## src/rtl/dps_lsflags_pkg.sv

```systemverilog
// ============================================================================
// Module : dps_lsflags_pkg
// Brief  : Shared constants and helpers for the dps load/store-flags capture.
// Rev    : 1.0 - initial release
// ============================================================================
`default_nettype none

package dps_lsflags_pkg;

    localparam int LSFLAGS_W = 32;
    localparam int OVF_BIT   = 31;

    // Bit offset of a channel's field inside the packed flag vector.
    function automatic int ch_offset(input int ch, input int fw);
        return ch * fw;
    endfunction

endpackage

`default_nettype wire

```

## src/rtl/dps_lsflags_ch.sv

```systemverilog
// ============================================================================
// Module : dps_lsflags_ch
// Brief  : One channel's flag field with mask, sticky/overwrite merge, clear
//          and overflow detection.
// Rev    : 1.0 - initial release
// ============================================================================
`default_nettype none

module dps_lsflags_ch #(
    parameter int FW     = 2,
    parameter int STICKY = 1
) (
    input  logic          i_clk,
    input  logic          i_rst_n,
    input  logic          i_rst_sync,
    input  logic          i_evt_valid,
    input  logic [FW-1:0] i_evt_flags,
    input  logic          i_mask_wr,
    input  logic [FW-1:0] i_mask_data,
    input  logic          i_clr,
    output logic [FW-1:0] o_flags,
    output logic [FW-1:0] o_flags_nxt,
    output logic          o_ovf
);

    localparam bit c_STICKY = (STICKY != 0);

    logic [FW-1:0] r_flags;
    logic [FW-1:0] r_mask;
    logic          r_ovf;

    logic [FW-1:0] w_evt;
    logic [FW-1:0] w_base;
    logic [FW-1:0] w_nxt;
    logic          w_hit;

    // Events are always filtered by the mask in force before any mask write.
    assign w_evt  = {FW{i_evt_valid}} & i_evt_flags & r_mask;
    assign w_base = i_clr ? '0 : r_flags;

    // Overwrite mode replaces the field by design, so only sticky mode can
    // lose information by hitting an already-set bit.
    always_comb begin
        w_nxt = w_base;
        w_hit = 1'b0;
        if (c_STICKY) begin
            w_nxt = w_base | w_evt;
            w_hit = (|(w_evt & r_flags)) & ~i_clr;
        end else if (i_evt_valid) begin
            w_nxt = w_evt;
        end
    end

    always_ff @(posedge i_clk or negedge i_rst_n) begin
        if (!i_rst_n) begin
            r_flags <= '0;
            r_mask  <= '1;
            r_ovf   <= 1'b0;
        end else if (i_rst_sync) begin
            r_flags <= '0;
            r_mask  <= '1;
            r_ovf   <= 1'b0;
        end else begin
            r_flags <= w_nxt;
            r_ovf   <= (r_ovf & ~i_clr) | w_hit;
            if (i_mask_wr) begin
                r_mask <= i_mask_data;
            end
        end
    end

    assign o_flags     = r_flags;
    assign o_flags_nxt = w_nxt;
    assign o_ovf       = r_ovf;

endmodule

`default_nettype wire

```

## src/rtl/dps_lsflags_mc.sv

```systemverilog
// ============================================================================
// Module : dps_lsflags_mc
// Brief  : Multi-channel load/store-flags capture register with masked
//          event accumulation, registered read port, overflow and IRQ.
// Rev    : 1.0 - initial release
// ============================================================================
`default_nettype none

module dps_lsflags_mc
    import dps_lsflags_pkg::*;
#(
    parameter int P_CH            = 2,
    parameter int P_FW            = 2,
    parameter int P_STICKY        = 1,
    parameter int P_CLEAR_ON_READ = 1
) (
    input  logic                 iCLOCK,
    input  logic                 inRESET,
    input  logic                 iRESET_SYNC,
    input  logic [P_CH-1:0]      iEVT_VALID,
    input  logic [P_CH*P_FW-1:0] iEVT_FLAGS,
    input  logic                 iMASK_WR,
    input  logic [P_CH*P_FW-1:0] iMASK_DATA,
    input  logic                 iCLEAR,
    input  logic                 iREAD_VALID,
    output logic                 oLSFLAGS_VALID,
    output logic [LSFLAGS_W-1:0] oLSFLAGS,
    output logic                 oIRQ
);

    localparam int c_NB  = P_CH * P_FW;
    localparam bit c_COR = (P_CLEAR_ON_READ != 0);

    generate
        if (c_NB > OVF_BIT || P_CH < 1 || P_CH > 15) begin : g_bad_cfg
            $error("dps_lsflags_mc: illegal P_CH/P_FW combination");
        end
    endgenerate

    logic [c_NB-1:0]      w_flags;
    logic [c_NB-1:0]      w_flags_nxt;
    logic [P_CH-1:0]      w_ovf_ch;
    logic                 w_clr;
    logic [LSFLAGS_W-1:0] w_word;

    logic                 r_rvalid;
    logic [LSFLAGS_W-1:0] r_rdata;
    logic                 r_irq;

    assign w_clr = iCLEAR | (iREAD_VALID & c_COR);

    generate
        for (genvar gi = 0; gi < P_CH; gi++) begin : g_ch
            dps_lsflags_ch #(
                .FW     (P_FW),
                .STICKY (P_STICKY)
            ) u_ch (
                .i_clk       (iCLOCK),
                .i_rst_n     (inRESET),
                .i_rst_sync  (iRESET_SYNC),
                .i_evt_valid (iEVT_VALID[gi]),
                .i_evt_flags (iEVT_FLAGS[ch_offset(gi, P_FW) +: P_FW]),
                .i_mask_wr   (iMASK_WR),
                .i_mask_data (iMASK_DATA[ch_offset(gi, P_FW) +: P_FW]),
                .i_clr       (w_clr),
                .o_flags     (w_flags[ch_offset(gi, P_FW) +: P_FW]),
                .o_flags_nxt (w_flags_nxt[ch_offset(gi, P_FW) +: P_FW]),
                .o_ovf       (w_ovf_ch[gi])
            );
        end
    endgenerate

    // Read data is the pre-update state, so same-cycle events never appear.
    always_comb begin
        w_word             = '0;
        w_word[c_NB-1:0]   = w_flags;
        w_word[OVF_BIT]    = |w_ovf_ch;
    end

    always_ff @(posedge iCLOCK or negedge inRESET) begin
        if (!inRESET) begin
            r_rvalid <= 1'b0;
            r_rdata  <= '0;
            r_irq    <= 1'b0;
        end else if (iRESET_SYNC) begin
            r_rvalid <= 1'b0;
            r_rdata  <= '0;
            r_irq    <= 1'b0;
        end else begin
            r_rvalid <= iREAD_VALID;
            if (iREAD_VALID) begin
                r_rdata <= w_word;
            end
            r_irq <= |w_flags_nxt;
        end
    end

    assign oLSFLAGS_VALID = r_rvalid;
    assign oLSFLAGS       = r_rdata;
    assign oIRQ           = r_irq;

endmodule

`default_nettype wire

```

## config.mk

```make
export PLATFORM = asap7
export DESIGN_NAME = dps_lsflags_mc
export DESIGN_NICKNAME = d
export VERILOG_FILES = /design/src/rtl/dps_lsflags_pkg.sv /design/src/rtl/dps_lsflags_ch.sv /design/src/rtl/dps_lsflags_mc.sv
export SDC_FILE = /design/constraint.sdc
export NUM_CORES = 1
export LEC_CHECK = 0
export BUFFER_PORTS_ARGS = -buffer_cell BUFx2_ASAP7_75t_R
export CAP_MARGIN = 20
export CORE_MARGIN = 1
export CORE_UTILIZATION = 43
export CORNER = TC
export CTS_CLUSTER_DIAMETER = 10
export DETAILED_ROUTE_END_ITERATION = 8
export PLACE_DENSITY = 0.87
export SKIP_LAST_GASP = 1
export SYNTH_ARGS = -nofsm -noshare
export SYNTH_HDL_FRONTEND = slang
export SYNTH_SLANG_ARGS = --single-unit
```

## constraint.sdc

```tcl
# times in ps, capacitances in fF
create_clock -name iCLOCK -period 170 [get_ports iCLOCK]
set_input_delay 8.5 -clock iCLOCK [delete_from_list [all_inputs] [get_ports iCLOCK]]
set_output_delay 8.5 -clock iCLOCK [all_outputs]
set_load 1 [all_outputs]
```

# ---- Yosys cells after proc, flatten, opt, wreduce, memory -nomap -nowiden
# Index checks and enable logic that the tools add are counted.
dict set report totals {
  register_bits 44
  in_bits 16
  out_inout_bits 34
  wordCells 45
}
dict set report op_classes {
  reduce_logical 6
  bitwise 16
  n_mux 14
}
# operator count
set ops {}
lappend ops {{$mux W32} 2}
lappend ops {{$mux W2} 8}
lappend ops {{$and A2 B2 Y2} 6}
lappend ops {{$reduce_or A2 Y1} 3}
lappend ops {{$and A1 B1 Y1} 4}
lappend ops {{$mux W1} 4}
lappend ops {{$or A2 B2 Y2} 2}
lappend ops {{$reduce_bool A2 Y1} 2}
lappend ops {{$reduce_or A4 Y1} 1}
lappend ops {{$or A1 B1 Y1} 3}
lappend ops {{$not A1 Y1} 1}

# ---- Depth between registers and ports, before layout
# Gate-level depths: netlist of the first run.
dict set report logic_depth {
  depth_word 7
  depth_mapped 4
  ltp_nobuf 4
}

# ---- Modules after synthesis
# A second synthesis of the first run with hierarchy kept.
dict set report unflattened {
  cells_unflattened 115
  area_unflattened_um2 14.376
}
# module area_per_inst_um2 seq_area_each_um2 cells_each n_inst
set by_module_without_submodules {}
lappend by_module_without_submodules {dps_lsflags_ch 3.922 1.895 28 2}
lappend by_module_without_submodules {dps_lsflags_mc 6.532 2.654 59 1}

# ---- Worst setup path after synthesis of the first run
# No wires, ideal clock.
dict set report synth_timing {
  kind {reg2reg}
  from {register g_ch[0].u_ch.r_flags[1]}
  to {register r_irq (netlist: oIRQ)}
  setup_slack_ps 8.6
  path_stages_with_launch 5
  arrival_time_ps 142.4
  path_buffers 0
  path_cell_list {DFFASRHQNx1 OR3x1 OA21x2 AND4x2 NOR2x2}
}
dict set report synth_between {
  elab_chain_cells 4
}
# element line
set synth_lines {}
lappend synth_lines {{from (decl)} dps_lsflags_ch.sv:28} ;# logic [FW-1:0] r_flags;
lappend synth_lines {{from (signal assigned)} dps_lsflags_ch.sv:64} ;# r_flags <= w_nxt;
lappend synth_lines {{$mux W2} dps_lsflags_ch.sv:39} ;# assign w_base = i_clr ? '0 : r_flags;
lappend synth_lines {{$or A2 B2 Y2} dps_lsflags_ch.sv:47} ;# w_nxt = w_base | w_evt;
lappend synth_lines {{$reduce_or A4 Y1} dps_lsflags_mc.sv:94} ;# r_irq <= |w_flags_nxt;
lappend synth_lines {{$mux W1} dps_lsflags_mc.sv:85} ;# end else if (iRESET_SYNC) begin
lappend synth_lines {{to (signal assigned)} dps_lsflags_mc.sv:94}
lappend synth_lines {{to (decl)} dps_lsflags_mc.sv:48} ;# logic r_irq;
# Every way passes these cells.
# A chain may end at the register's enable or synchronous reset.

# ---- Worst setup path in the final report of the first run
dict set report layout_timing {
  from {register g_ch[0].u_ch.r_flags[0]}
  to {register r_irq (netlist: oIRQ)}
}
# Same word-level chain as after synthesis.

==> out/summary.txt, run 1 <==
Worst Min Path Start = iEVT_VALID[0]
Share of the clock period used by the worst path = 97.7%
Endpoint type of the worst setup path = flip-flop
Mean cell area of the mapped netlist = 0.130 um^2
Synth Register Bits = 17
Arrival time of the worst setup path = 198 ps
Die Ht = 7.64 um
Number of top-level pins = 50
Clock H-tree levels = 1
Clock tree buffer depth = 2
Final worst clock skew = 3.32 ps
RSZ-0062 raised after global routing = true
Count of nets left with antenna violations after detail routing = 0
Input/output buffers = 22
Clock latency reported for the late side of the worst-skew pair = 45 ps
Drt via density = 4.91
Part of the power in combinational logic = 23.5%
Iteration-0 DRC Markers = 31
Top post-synthesis cells by area = DFFASRHQNx1_ASAP7_75t_R, BUFx2_ASAP7_75t_R, NOR2x1_ASAP7_75t_R, NAND2x1_ASAP7_75t_R, OA211x2_ASAP7_75t_R
Wire length reported by the detailed router = 256 um
Via count of the routed design = 992
Final standard cell count with taps included and fillers excluded = 202
Clock tree from TritonCTS = built
Proportion of layout cells with a drive suffix above 1 = 38.3%
CTS Root Buffer Type = BUFx2_ASAP7_75t_R
Endpoint, Worst Hold = g_ch[0].u_ch.o_ovf
DRT Pass-1 Iters = 4
Critical path class = reg -> reg
Internal power component = 156 uW
Worst R2R Setup Slack = 4 ps
Setup-violating endpoint count in the final report = 0
Total negative slack = 0 ps
Status = completed
Clock period minus worst slack = 166 ps
Clock-pin slew reported for the worst setup and hold paths after clock tree synthesis = 30 ps
Post-Syn Instances = 105
Remaining global-route overflow = 0
Fraction of power consumed by the clock network = 35.7%
CP Max Fanout = 3
Start of the worst register-to-register path = g_ch[0].u_ch.o_flags[0]
Cell depth of the worst min-delay path = 4
PwrDens = 12600 mW/mm^2
Count of final hold-check violations = 0
Clock net sink count = 17
Sequential cell fraction of total power = 40.7%
Core Rows = 20
Synthesized cell area = 13.7 um^2
Critical path launch point type = flip-flop
Tot GR Track Use = 5.57%
Area Overhead vs Synth = 31.4%
Transition time of the tightest slew-check pin = 79.9 ps
Ys Warns = 1
Slew Viols, Final = 0
Antenna cell count = 0
Worst-case reg-to-reg path depth = 4
Horizontal extent of the die = 7.64 um
M3 wirelength from detailed routing = 125 um
Class of the most critical hold timing path = in -> reg
Weighted congestion reported at the end of routability-driven placement = 0.473
Sequential fraction of the synthesis area = 47.1%
Slew HR = 75.0%
Area enclosed by the die boundary = 58.4 um^2
Total half-perimeter wirelength after legalization and detailed placement = 211 um
P_leak = 10.8 nW
Post-synthesis cell type count = 21
Net switching share of the total power = 30.9%
First-pass GRT wire length = 424 um
Max-cap violations = 0
Endpoint of the worst register-to-register path = oIRQ
Vias in the first global route = 1013
Wire length on M2 = 76 um
Routed wl M4 = 28 um
CTS buffer count = 3
IR drop worst, VDD = 6450 uV
Fraction of post-synthesis cell area in the top cell type by area = 47.1%
Largest net degree at the start of global routing = 18
Cells after DPL = 184
Switching power total = 69.8 uW
Net total in the final layout = 179
Required time reported for the critical path endpoint = 202 ps
Initial Util = 45.1%
Area of the core region = 30.3 um^2
Post-detailed-route wirelength per cell = 1.27 um
Peak Freq = 6020 MHz
Number of remaining DRC errors = 0
Cell type with the largest total area after synthesis = DFFASRHQNx1_ASAP7_75t_R
## layer usage
metal / track usage (%) / vias to the layer above / share of wire [%]
M1: - / 380 / -
M2: 9.92 / 505 / 30
M3: 11.1 / 75 / 49
M4: 2.69 / 32 / 11
M5: 3.90 / 0 / 10
M6: 0 / 0 / 0
M7: 0 / - / 0
## repair_timing
action                     4_1_cts  5_1_grt
setup buffers                    0        2
hold endpoints to repair        23        0
setup endpoints to repair        0        1
gates resized for setup          0        0
hold buffers                    12        0
## metrics by stage
| stage | setup WS [ps] | util, % | power, mW | cell area, um^2 | hold WS [ps] |
|---|---|---|---|---|---|
| CTS | 0.576 | 58.8 | 0.225 | 17.8 | 3.83 |
| floorplan | 8.59 | - | 0.135 | 15.5 | -18.2 |
| finish | 3.90 | 59.3 | 0.226 | 18.0 | 3.80 |
| detailed placement | 3.57 | 54.5 | 0.142 | 16.5 | 21.7 |
| global placement | 7.95 | 54.5 | 0.141 | 16.5 | 20.3 |
| global route | 0.183 | 59.3 | 0.234 | 18.0 | 2.14 |
## logic make-up (layout without fill, tap and decap cells)
| logic type | count (synthesis) | after routing | synth area share (%) |
|---|---|---|---|
| other cells | 2 | 44 | 0.639 |
| buf+inv | 42 | 57 | 20.0 |
| flops | 17 | 17 | 47.1 |
| simple gates | 32 | 32 | 21.8 |
| compound gates | 12 | 12 | 10.4 |
## cell usage in the layout (no fill, tap or decap)
master                    n
AND2x2_ASAP7_75t_R        4
INVx1_ASAP7_75t_R        12
BUFx10_ASAP7_75t_R        1
OA21x2_ASAP7_75t_R        2
AO21x1_ASAP7_75t_R        1
OR3x1_ASAP7_75t_R         6
AOI21x1_ASAP7_75t_R       1
OR2x2_ASAP7_75t_R         1
NOR2x2_ASAP7_75t_R        1
BUFx2_ASAP7_75t_R        37
NAND3x1_ASAP7_75t_R       1
OR4x1_ASAP7_75t_R         2
TIEHIx1_ASAP7_75t_R      17
BUFx3_ASAP7_75t_R         7
AND3x1_ASAP7_75t_R        1
OA33x2_ASAP7_75t_R        3
TIELOx1_ASAP7_75t_R      27
NOR2x1_ASAP7_75t_R        8
AND4x2_ASAP7_75t_R        1
DFFASRHQNx1_ASAP7_75t_R  17
NAND2x1_ASAP7_75t_R       7
OA211x2_ASAP7_75t_R       5
## worst max-delay path by stage
stage                                        from   end  slack (ps)  cells past startpoint
final                     g_ch[0].u_ch.o_flags[0]  oIRQ           4                      4
after global routing       g_ch[1].u_ch.r_mask[0]  oIRQ         0.2                      3
after CTS                 g_ch[0].u_ch.o_flags[0]  oIRQ         0.6                      4
after detailed placement  g_ch[0].u_ch.o_flags[0]  oIRQ           4                      4
after global placement    g_ch[0].u_ch.o_flags[0]  oIRQ           8                      4
after floorplan           g_ch[0].u_ch.o_flags[1]  oIRQ           9                      4
## layout make-up
type	instances	area (um^2)
well taps	40	1.17
repair buffers	41	3.09
tie cells	44	1.92
fillers	172	12.3
inverters	12	0.525
flip-flops and latches	17	6.44
clock buffers	4	0.423
multi-input cells	44	4.42
## critical path, stage by stage (launching register included)
cell	delay, ps
DFFASRHQNx1_ASAP7_75t_R	69
OR3x1_ASAP7_75t_R	33
OA21x2_ASAP7_75t_R	20
AND4x2_ASAP7_75t_R	22
NOR2x2_ASAP7_75t_R	9
## power groups by stage
stage	clock (mW)	sequential, mW	combinational [mW]
finish	0.0808	0.0921	0.0533
global placement	0	0.0946	0.0460
global route	0.0852	0.0925	0.0568
detailed placement	0	0.0949	0.0470
floorplan	0	0.0945	0.0405
CTS	0.0815	0.0922	0.0517
## synth_stat cells
master,count
BUFx2_ASAP7_75t_R,28
DFFASRHQNx1_ASAP7_75t_R,17
INVx1_ASAP7_75t_R,12
NOR2x1_ASAP7_75t_R,8
NAND2x1_ASAP7_75t_R,7
OR3x1_ASAP7_75t_R,6
OA211x2_ASAP7_75t_R,5
AND2x2_ASAP7_75t_R,4
OA33x2_ASAP7_75t_R,3
BUFx3_ASAP7_75t_R,2
OA21x2_ASAP7_75t_R,2
OR4x1_ASAP7_75t_R,2
AND3x1_ASAP7_75t_R,1
AND4x2_ASAP7_75t_R,1
AO21x1_ASAP7_75t_R,1
AOI21x1_ASAP7_75t_R,1
NAND3x1_ASAP7_75t_R,1
NOR2x2_ASAP7_75t_R,1
OR2x2_ASAP7_75t_R,1
TIEHIx1_ASAP7_75t_R,1
TIELOx1_ASAP7_75t_R,1
## state kept, by name, indices dropped and copies added (netlist names)
register and flops:
g_ch.u_ch.o_flags 4, g_ch.u_ch.o_ovf 2, g_ch.u_ch.r_mask 4, oIRQ 1
oLSFLAGS 5, oLSFLAGS_VALID 1
(Power assumes the default switching activity.)
==> run 2: changes to the inputs <==
--- a/config.mk
+++ b/config.mk
@@ -5,6 +5,7 @@
 export SDC_FILE = /design/constraint.sdc
 export NUM_CORES = 1
 export LEC_CHECK = 0
+export ABC_AREA = 1
 export BUFFER_PORTS_ARGS = -buffer_cell BUFx2_ASAP7_75t_R
 export CAP_MARGIN = 20
 export CORE_MARGIN = 1
@@ -12,7 +13,7 @@
 export CORNER = TC
 export CTS_CLUSTER_DIAMETER = 10
 export DETAILED_ROUTE_END_ITERATION = 8
-export PLACE_DENSITY = 0.87
+export PLACE_DENSITY = 0.86
 export SKIP_LAST_GASP = 1
 export SYNTH_ARGS = -nofsm -noshare
 export SYNTH_HDL_FRONTEND = slang
==> out/summary.txt, run 2 <==
Status = finished with violations
Failing checks = hold timing
Post CTS Setup Buffer Count = 0
Core Rows = 21
Ys Warns = 1
Required time reported for the critical path endpoint = 195 ps
Synthesized cell area = 14.4 um^2
Slew HR = 75.3%
CTS Root Buffer Type = BUFx2_ASAP7_75t_R
First-pass GRT wire length = 397 um
Cell mode on critical path = NAND2x1_ASAP7_75t_R
Clock H-tree levels = 1
Drt via density = 4.54
Final standard cell count with taps included and fillers excluded = 202
Vias in the first global route = 973
Slew Viols, Final = 0
CTS Hold Bufs = 9
Remaining global-route overflow = 0
Horizontal extent of the die = 7.80 um
Max-cap violations = 0
IR drop worst, VDD = 6520 uV
Worst-case reg-to-reg path depth = 5
Wire length reported by the detailed router = 235 um
Critical path class = reg -> reg
P_leak = 10.4 nW
Weighted congestion reported at the end of routability-driven placement = 0.479
Synth Register Bits = 17
Total half-perimeter wirelength after legalization and detailed placement = 207 um
Worst setup path start = g_ch[0].u_ch.o_flags[1]
Family of cells with the greatest summed delay on the critical path = flip-flops
Proportion of layout cells with a drive suffix above 1 = 31.9%
Largest net degree at the start of global routing = 18
Post-detailed-route wirelength per cell = 1.16 um
Logic depth of the worst path, buffers included = 5
Worst R2R Setup Slack = 8 ps
Final hold slack = -0.582 ps
Fraction of post-synthesis cell area in the top cell type by area = 44.6%
Class of the most critical hold timing path = in -> reg
Post-Syn Instances = 112
Initial Util = 44.5%
Most used flip-flop cell after synthesis = DFFASRHQNx1_ASAP7_75t_R
Commonest non-fill, non-tap cells in the layout = BUFx2_ASAP7_75t_R, TIELOx1_ASAP7_75t_R, INVx1_ASAP7_75t_R
Instance area at placement = 16.9 um^2
CP Max Fanout = 2
CP max stage cell = DFFASRHQNx1_ASAP7_75t_R
Area of the core region = 32.5 um^2
Sequential fraction of the synthesis area = 44.6%
Clock-pin slew reported for the worst setup and hold paths after clock tree synthesis = 29 ps
Endpoint type of the worst setup path = flip-flop
Series of cell instances along the critical path = INVx1 -> NAND2x1 -> NAND2x1 -> NOR2x1 -> AOI21x1
Final worst clock skew = 3.78 ps
Post-layout instance area = 17.9 um^2
Via count of the routed design = 918
Area enclosed by the die boundary = 60.8 um^2
Max FFs per register = 5
Area Overhead vs Synth = 23.7%
Mean cell area of the mapped netlist = 0.129 um^2
Count of instances resized after the clock tree is built = 0
End point of the critical path = oIRQ
Worst Slack Setup Final = 7.98 ps
Delay of the slowest cell on the worst path = 66 ps
Transition time of the tightest slew-check pin = 79.0 ps
Top post-synthesis cells by area = DFFASRHQNx1_ASAP7_75t_R, BUFx2_ASAP7_75t_R, NAND2x1_ASAP7_75t_R, INVx1_ASAP7_75t_R, AOI21x1_ASAP7_75t_R
Worst setup slack before clock tree synthesis = 7.74 ps
Count of nets left with antenna violations after detail routing = 0
Clock tree from TritonCTS = built
Top cell types by occurrence after synthesis = BUFx2_ASAP7_75t_R, INVx1_ASAP7_75t_R, DFFASRHQNx1_ASAP7_75t_R
Share of the clock period used by the worst path = 95.3%
Endpoint of the worst register-to-register path = oIRQ
Start of the worst register-to-register path = g_ch[0].u_ch.o_flags[1]
Critical path launch point type = flip-flop
Input/output buffers = 22
Setup-violating endpoint count in the final report = 0
Die Ht = 7.80 um
Number of top-level pins = 50
Cells after DPL = 189
Arrival time of the worst setup path = 187 ps
Count of final hold-check violations = 1
Total negative slack = 0 ps
RSZ-0062 raised after global routing = false
Async SR Flop Fraction = 100%
Number of remaining DRC errors = 0
Clock latency reported for the late side of the worst-skew pair = 44 ps
WP buf/inv = 1
Most frequent standard cell in the layout excluding fill and tap cells = BUFx2_ASAP7_75t_R
CTS buffer count = 3
DRT Pass-1 Iters = 2
Clock period minus worst slack = 162 ps
Iteration-0 DRC Markers = 33
Count leader, synth = BUFx2_ASAP7_75t_R
Post-synthesis cell type count = 18
Net total in the final layout = 177
Cell type with the largest total area after synthesis = DFFASRHQNx1_ASAP7_75t_R
Clock tree buffer depth = 2
Clock net sink count = 17
Tot GR Track Use = 5.16%
PwrDens = 10600 mW/mm^2
Antenna cell count = 0
Peak Freq = 6170 MHz
==> run 2: layer usage <==
| layer | wire (um) | vias to the layer above | GRT usage (%) |
|---|---|---|---|
| M1 | - | 363 | - |
| M2 | 79 | 455 | 9.67 |
| M3 | 104 | 68 | 9.96 |
| M4 | 30 | 32 | 3.29 |
| M5 | 21 | 0 | 2.69 |
| M6 | 0 | 0 | 0 |
| M7 | 0 | - | 0 |
==> run 2: kinds of logic (layout without fill, tap and decap cells) <==
logic type             count (synthesis)  count (layout)  synth area share (%)
flip-flops                            17              17                  44.6
buffers and inverters                 49              55                  21.5
AO/OA/AOI/OAI                         18              18                  14.5
other                                  2              44                 0.605
AND/OR/NAND/NOR                       26              26                  18.8
==> run 2: how the worst min path moves through the flow <==
| stage | from | end | slack (ps) | cells past startpoint |
|---|---|---|---|---|
| detailed placement | inRESET | oLSFLAGS_VALID | 22 | 1 |
| CTS | iCLEAR | g_ch[0].u_ch.o_ovf | 0.6 | 4 |
| global placement | inRESET | oLSFLAGS[0] | 20 | 1 |
| floorplan | inRESET | g_ch[0].u_ch.r_mask[0] | -18 | 0 |
| global route | iCLEAR | g_ch[0].u_ch.o_ovf | 1 | 4 |
| finish | iCLEAR | g_ch[0].u_ch.o_ovf | -0.6 | 4 |
==> run 2: cell type report <==
type	instances	area, um^2
Fill cell	190	14.6
Inverter	20	0.919
Sequential cell	17	6.44
Multi-Input combinational cell	44	4.81
Timing Repair Buffer	31	2.26
Tie cell	44	1.92
Clock buffer	4	0.292
Tap cell	42	1.22
==> run 2: metrics by stage <==
stage	utilization, %	total power, mW
6_report	55.1	0.190
5_1_grt	55.1	0.197
4_1_cts	55.1	0.190
3_5_place_dp	52.2	0.130
3_3_place_gp	52.2	0.129
2_1_floorplan	-	0.127
==> run 2: power breakdown <==
part	internal, mW	switching [mW]	total, mW	leakage [nW]
combinational	0.0176	0.0285	0.0460	7.45
clock	0.0240	0.0350	0.0590	0.273
sequential	0.0831	0.00178	0.0849	2.68
==> run 2: worst reg2reg max path, stage by stage (launching register included) <==
cell and delay (ps):
DFFASRHQNx1_ASAP7_75t_R 66, INVx1_ASAP7_75t_R 19, NAND2x1_ASAP7_75t_R 13, NAND2x1_ASAP7_75t_R 19, NOR2x1_ASAP7_75t_R 15, AOI21x1_ASAP7_75t_R 12
==> run 3: changes to the inputs <==
--- a/config.mk
+++ b/config.mk
@@ -9,11 +9,12 @@
 export BUFFER_PORTS_ARGS = -buffer_cell BUFx2_ASAP7_75t_R
 export CAP_MARGIN = 20
 export CORE_MARGIN = 1
-export CORE_UTILIZATION = 43
+export CORE_UTILIZATION = 45
 export CORNER = TC
+export CTS_BUF_LIST = BUFx8_ASAP7_75t_R
 export CTS_CLUSTER_DIAMETER = 10
 export DETAILED_ROUTE_END_ITERATION = 8
-export PLACE_DENSITY = 0.86
+export PLACE_DENSITY = 0.89
 export SKIP_LAST_GASP = 1
 export SYNTH_ARGS = -nofsm -noshare
 export SYNTH_HDL_FRONTEND = slang
==> out/summary.txt, run 3 (synthesis gave the netlist of run 2 again) <==
Endpoint of the worst register-to-register path = oIRQ
Share of the clock period used by the worst path = 91.7%
DRT Pass-1 Iters = 2
Number of remaining DRC errors = 0
Max FFs per register = 5
Remaining global-route overflow = 0
Largest net degree at the start of global routing = 18
Core Rows = 20
Worst setup path start = g_ch[1].u_ch.o_flags[0]
Drt via density = 4.67
Transition time of the tightest slew-check pin = 79.3 ps
Clock tree buffer depth = 2
Wire length on M2 = 79 um
Area of the core region = 30.3 um^2
Cells after DPL = 187
Internal power component = 161 uW
Post-route total power = 229 uW
Final standard cell count with taps included and fillers excluded = 195
Post CTS Setup Buffer Count = 0
Worst Min Path Start = iMASK_DATA[1]
Endpoint type of the worst setup path = flip-flop
Via count of the routed design = 910
Part of the power in combinational logic = 19.4%
Initial Util = 47.6%
Die Ht = 7.67 um
Sequential cell fraction of total power = 37.6%
Clock-pin slew reported for the worst setup and hold paths after clock tree synthesis = 13 ps
PwrDens = 12900 mW/mm^2
Start of the worst register-to-register path = g_ch[1].u_ch.o_flags[0]
Final hold slack = 2.12 ps
Clock H-tree levels = 1
Total negative slack = 0 ps
Peak Freq = 6420 MHz
Area Overhead vs Synth = 22.7%
Input/output buffers = 22
M3 wirelength from detailed routing = 111 um
Wire length reported by the detailed router = 247 um
Slew HR = 75.2%
Clock net sink count = 17
Routed wl M4 = 33 um
Total half-perimeter wirelength after legalization and detailed placement = 217 um
Final worst clock skew = 1.12 ps
Status = completed
Antenna cell count = 0
P_leak = 10.5 nW
CTS Hold Bufs = 4
Horizontal extent of the die = 7.67 um
Clock period minus worst slack = 156 ps
Weighted congestion reported at the end of routability-driven placement = 0.477
CTS buffer count = 3
Switching power total = 67.5 uW
Post-detailed-route wirelength per cell = 1.27 um
Count of nets left with antenna violations after detail routing = 0
First-pass GRT wire length = 412 um
Arrival time of the worst setup path = 181 ps
End point of the critical path = oIRQ
Vias in the first global route = 921
RSZ-0062 raised after global routing = false
Proportion of layout cells with a drive suffix above 1 = 29.0%
Number of top-level pins = 50
Required time reported for the critical path endpoint = 195 ps
CTS Root Buffer Type = BUFx8_ASAP7_75t_R
Critical path class = reg -> reg
Net switching share of the total power = 29.5%
Clock latency reported for the late side of the worst-skew pair = 44 ps
Worst setup slack before clock tree synthesis = 8.83 ps
Worst-case reg-to-reg path depth = 5
Max-cap violations = 0
Worst Slack Setup Final = 14.2 ps
CP Max Fanout = 2
Slew Viols, Final = 0
Area enclosed by the die boundary = 58.8 um^2
Net total in the final layout = 172
Tot GR Track Use = 5.56%
Class of the most critical hold timing path = in -> reg
Worst R2R Setup Slack = 14 ps
Most frequent standard cell in the layout excluding fill and tap cells = TIELOx1_ASAP7_75t_R
Top layer in use = M5
IR drop worst, VDD = 7330 uV
Setup-violating endpoint count in the final report = 0
Iteration-0 DRC Markers = 8
Clock tree from TritonCTS = built
Fraction of power consumed by the clock network = 43.0%
Commonest non-fill, non-tap cells in the layout = TIELOx1_ASAP7_75t_R, BUFx2_ASAP7_75t_R, INVx1_ASAP7_75t_R
Critical path launch point type = flip-flop
Count of instances resized after the clock tree is built = 0
Count of final hold-check violations = 0
[run 3: cell count changes in the layout (fill, tap and decap cells not counted), sizes merged]
cell	before	now
BUF	35	29
INV	20	21
[run 3: metrics by stage]
step,instance area (um^2),utilization (%)
2_1_floorplan,16.3,-
3_3_place_gp,16.9,55.6
3_5_place_dp,16.9,55.6
4_1_cts,17.7,58.5
5_1_grt,17.7,58.5
6_report,17.7,58.5
[run 3: worst min-delay path by stage]
stage | slack (ps) | end | cells after the start
finish | 2 | g_ch[0].u_ch.r_mask[1] | 4
global route | 3 | g_ch[1].u_ch.r_mask[0] | 4
CTS | 2 | g_ch[0].u_ch.r_mask[1] | 4
detailed placement | 21 | oLSFLAGS[0] | 1
global placement | 20 | oLSFLAGS[0] | 1
floorplan | -18 | g_ch[0].u_ch.r_mask[0] | 0
[run 3: per-layer routing]
metal | up-vias | global-route usage, %
M1 | 353 | -
M2 | 463 | 10.2
M3 | 68 | 10.5
M4 | 26 | 3.25
M5 | 0 | 3.68
M6 | 0 | 0
M7 | - | 0
[run 3: layout make-up]
| type | count | area, um^2 |
|---|---|---|
| multi-input cells | 44 | 4.81 |
| fillers | 183 | 12.6 |
| tie cells | 44 | 1.92 |
| clock buffers | 3 | 0.525 |
| well taps | 40 | 1.17 |
| clock inverters | 1 | 0.0437 |
| repair buffers | 26 | 1.90 |
| inverters | 20 | 0.919 |
| flip-flops and latches | 17 | 6.44 |
[run 3: power groups by stage]
| stage | Combinational, mW | Clock [mW] | Sequential (mW) |
|---|---|---|---|
| 2_1_floorplan | 0.0397 | 0 | 0.0872 |
| 3_3_place_gp | 0.0416 | 0 | 0.0875 |
| 3_5_place_dp | 0.0423 | 0 | 0.0877 |
| 4_1_cts | 0.0440 | 0.0997 | 0.0860 |
| 5_1_grt | 0.0475 | 0.104 | 0.0861 |
| 6_report | 0.0444 | 0.0983 | 0.0859 |
[run 3: critical path, cell delays in order, from the launching register on]
cell                     delay [ps]
DFFASRHQNx1_ASAP7_75t_R          60
INVx1_ASAP7_75t_R                18
NAND2x1_ASAP7_75t_R              12
NAND2x1_ASAP7_75t_R              18
NOR2x1_ASAP7_75t_R               16
AOI21x1_ASAP7_75t_R              13
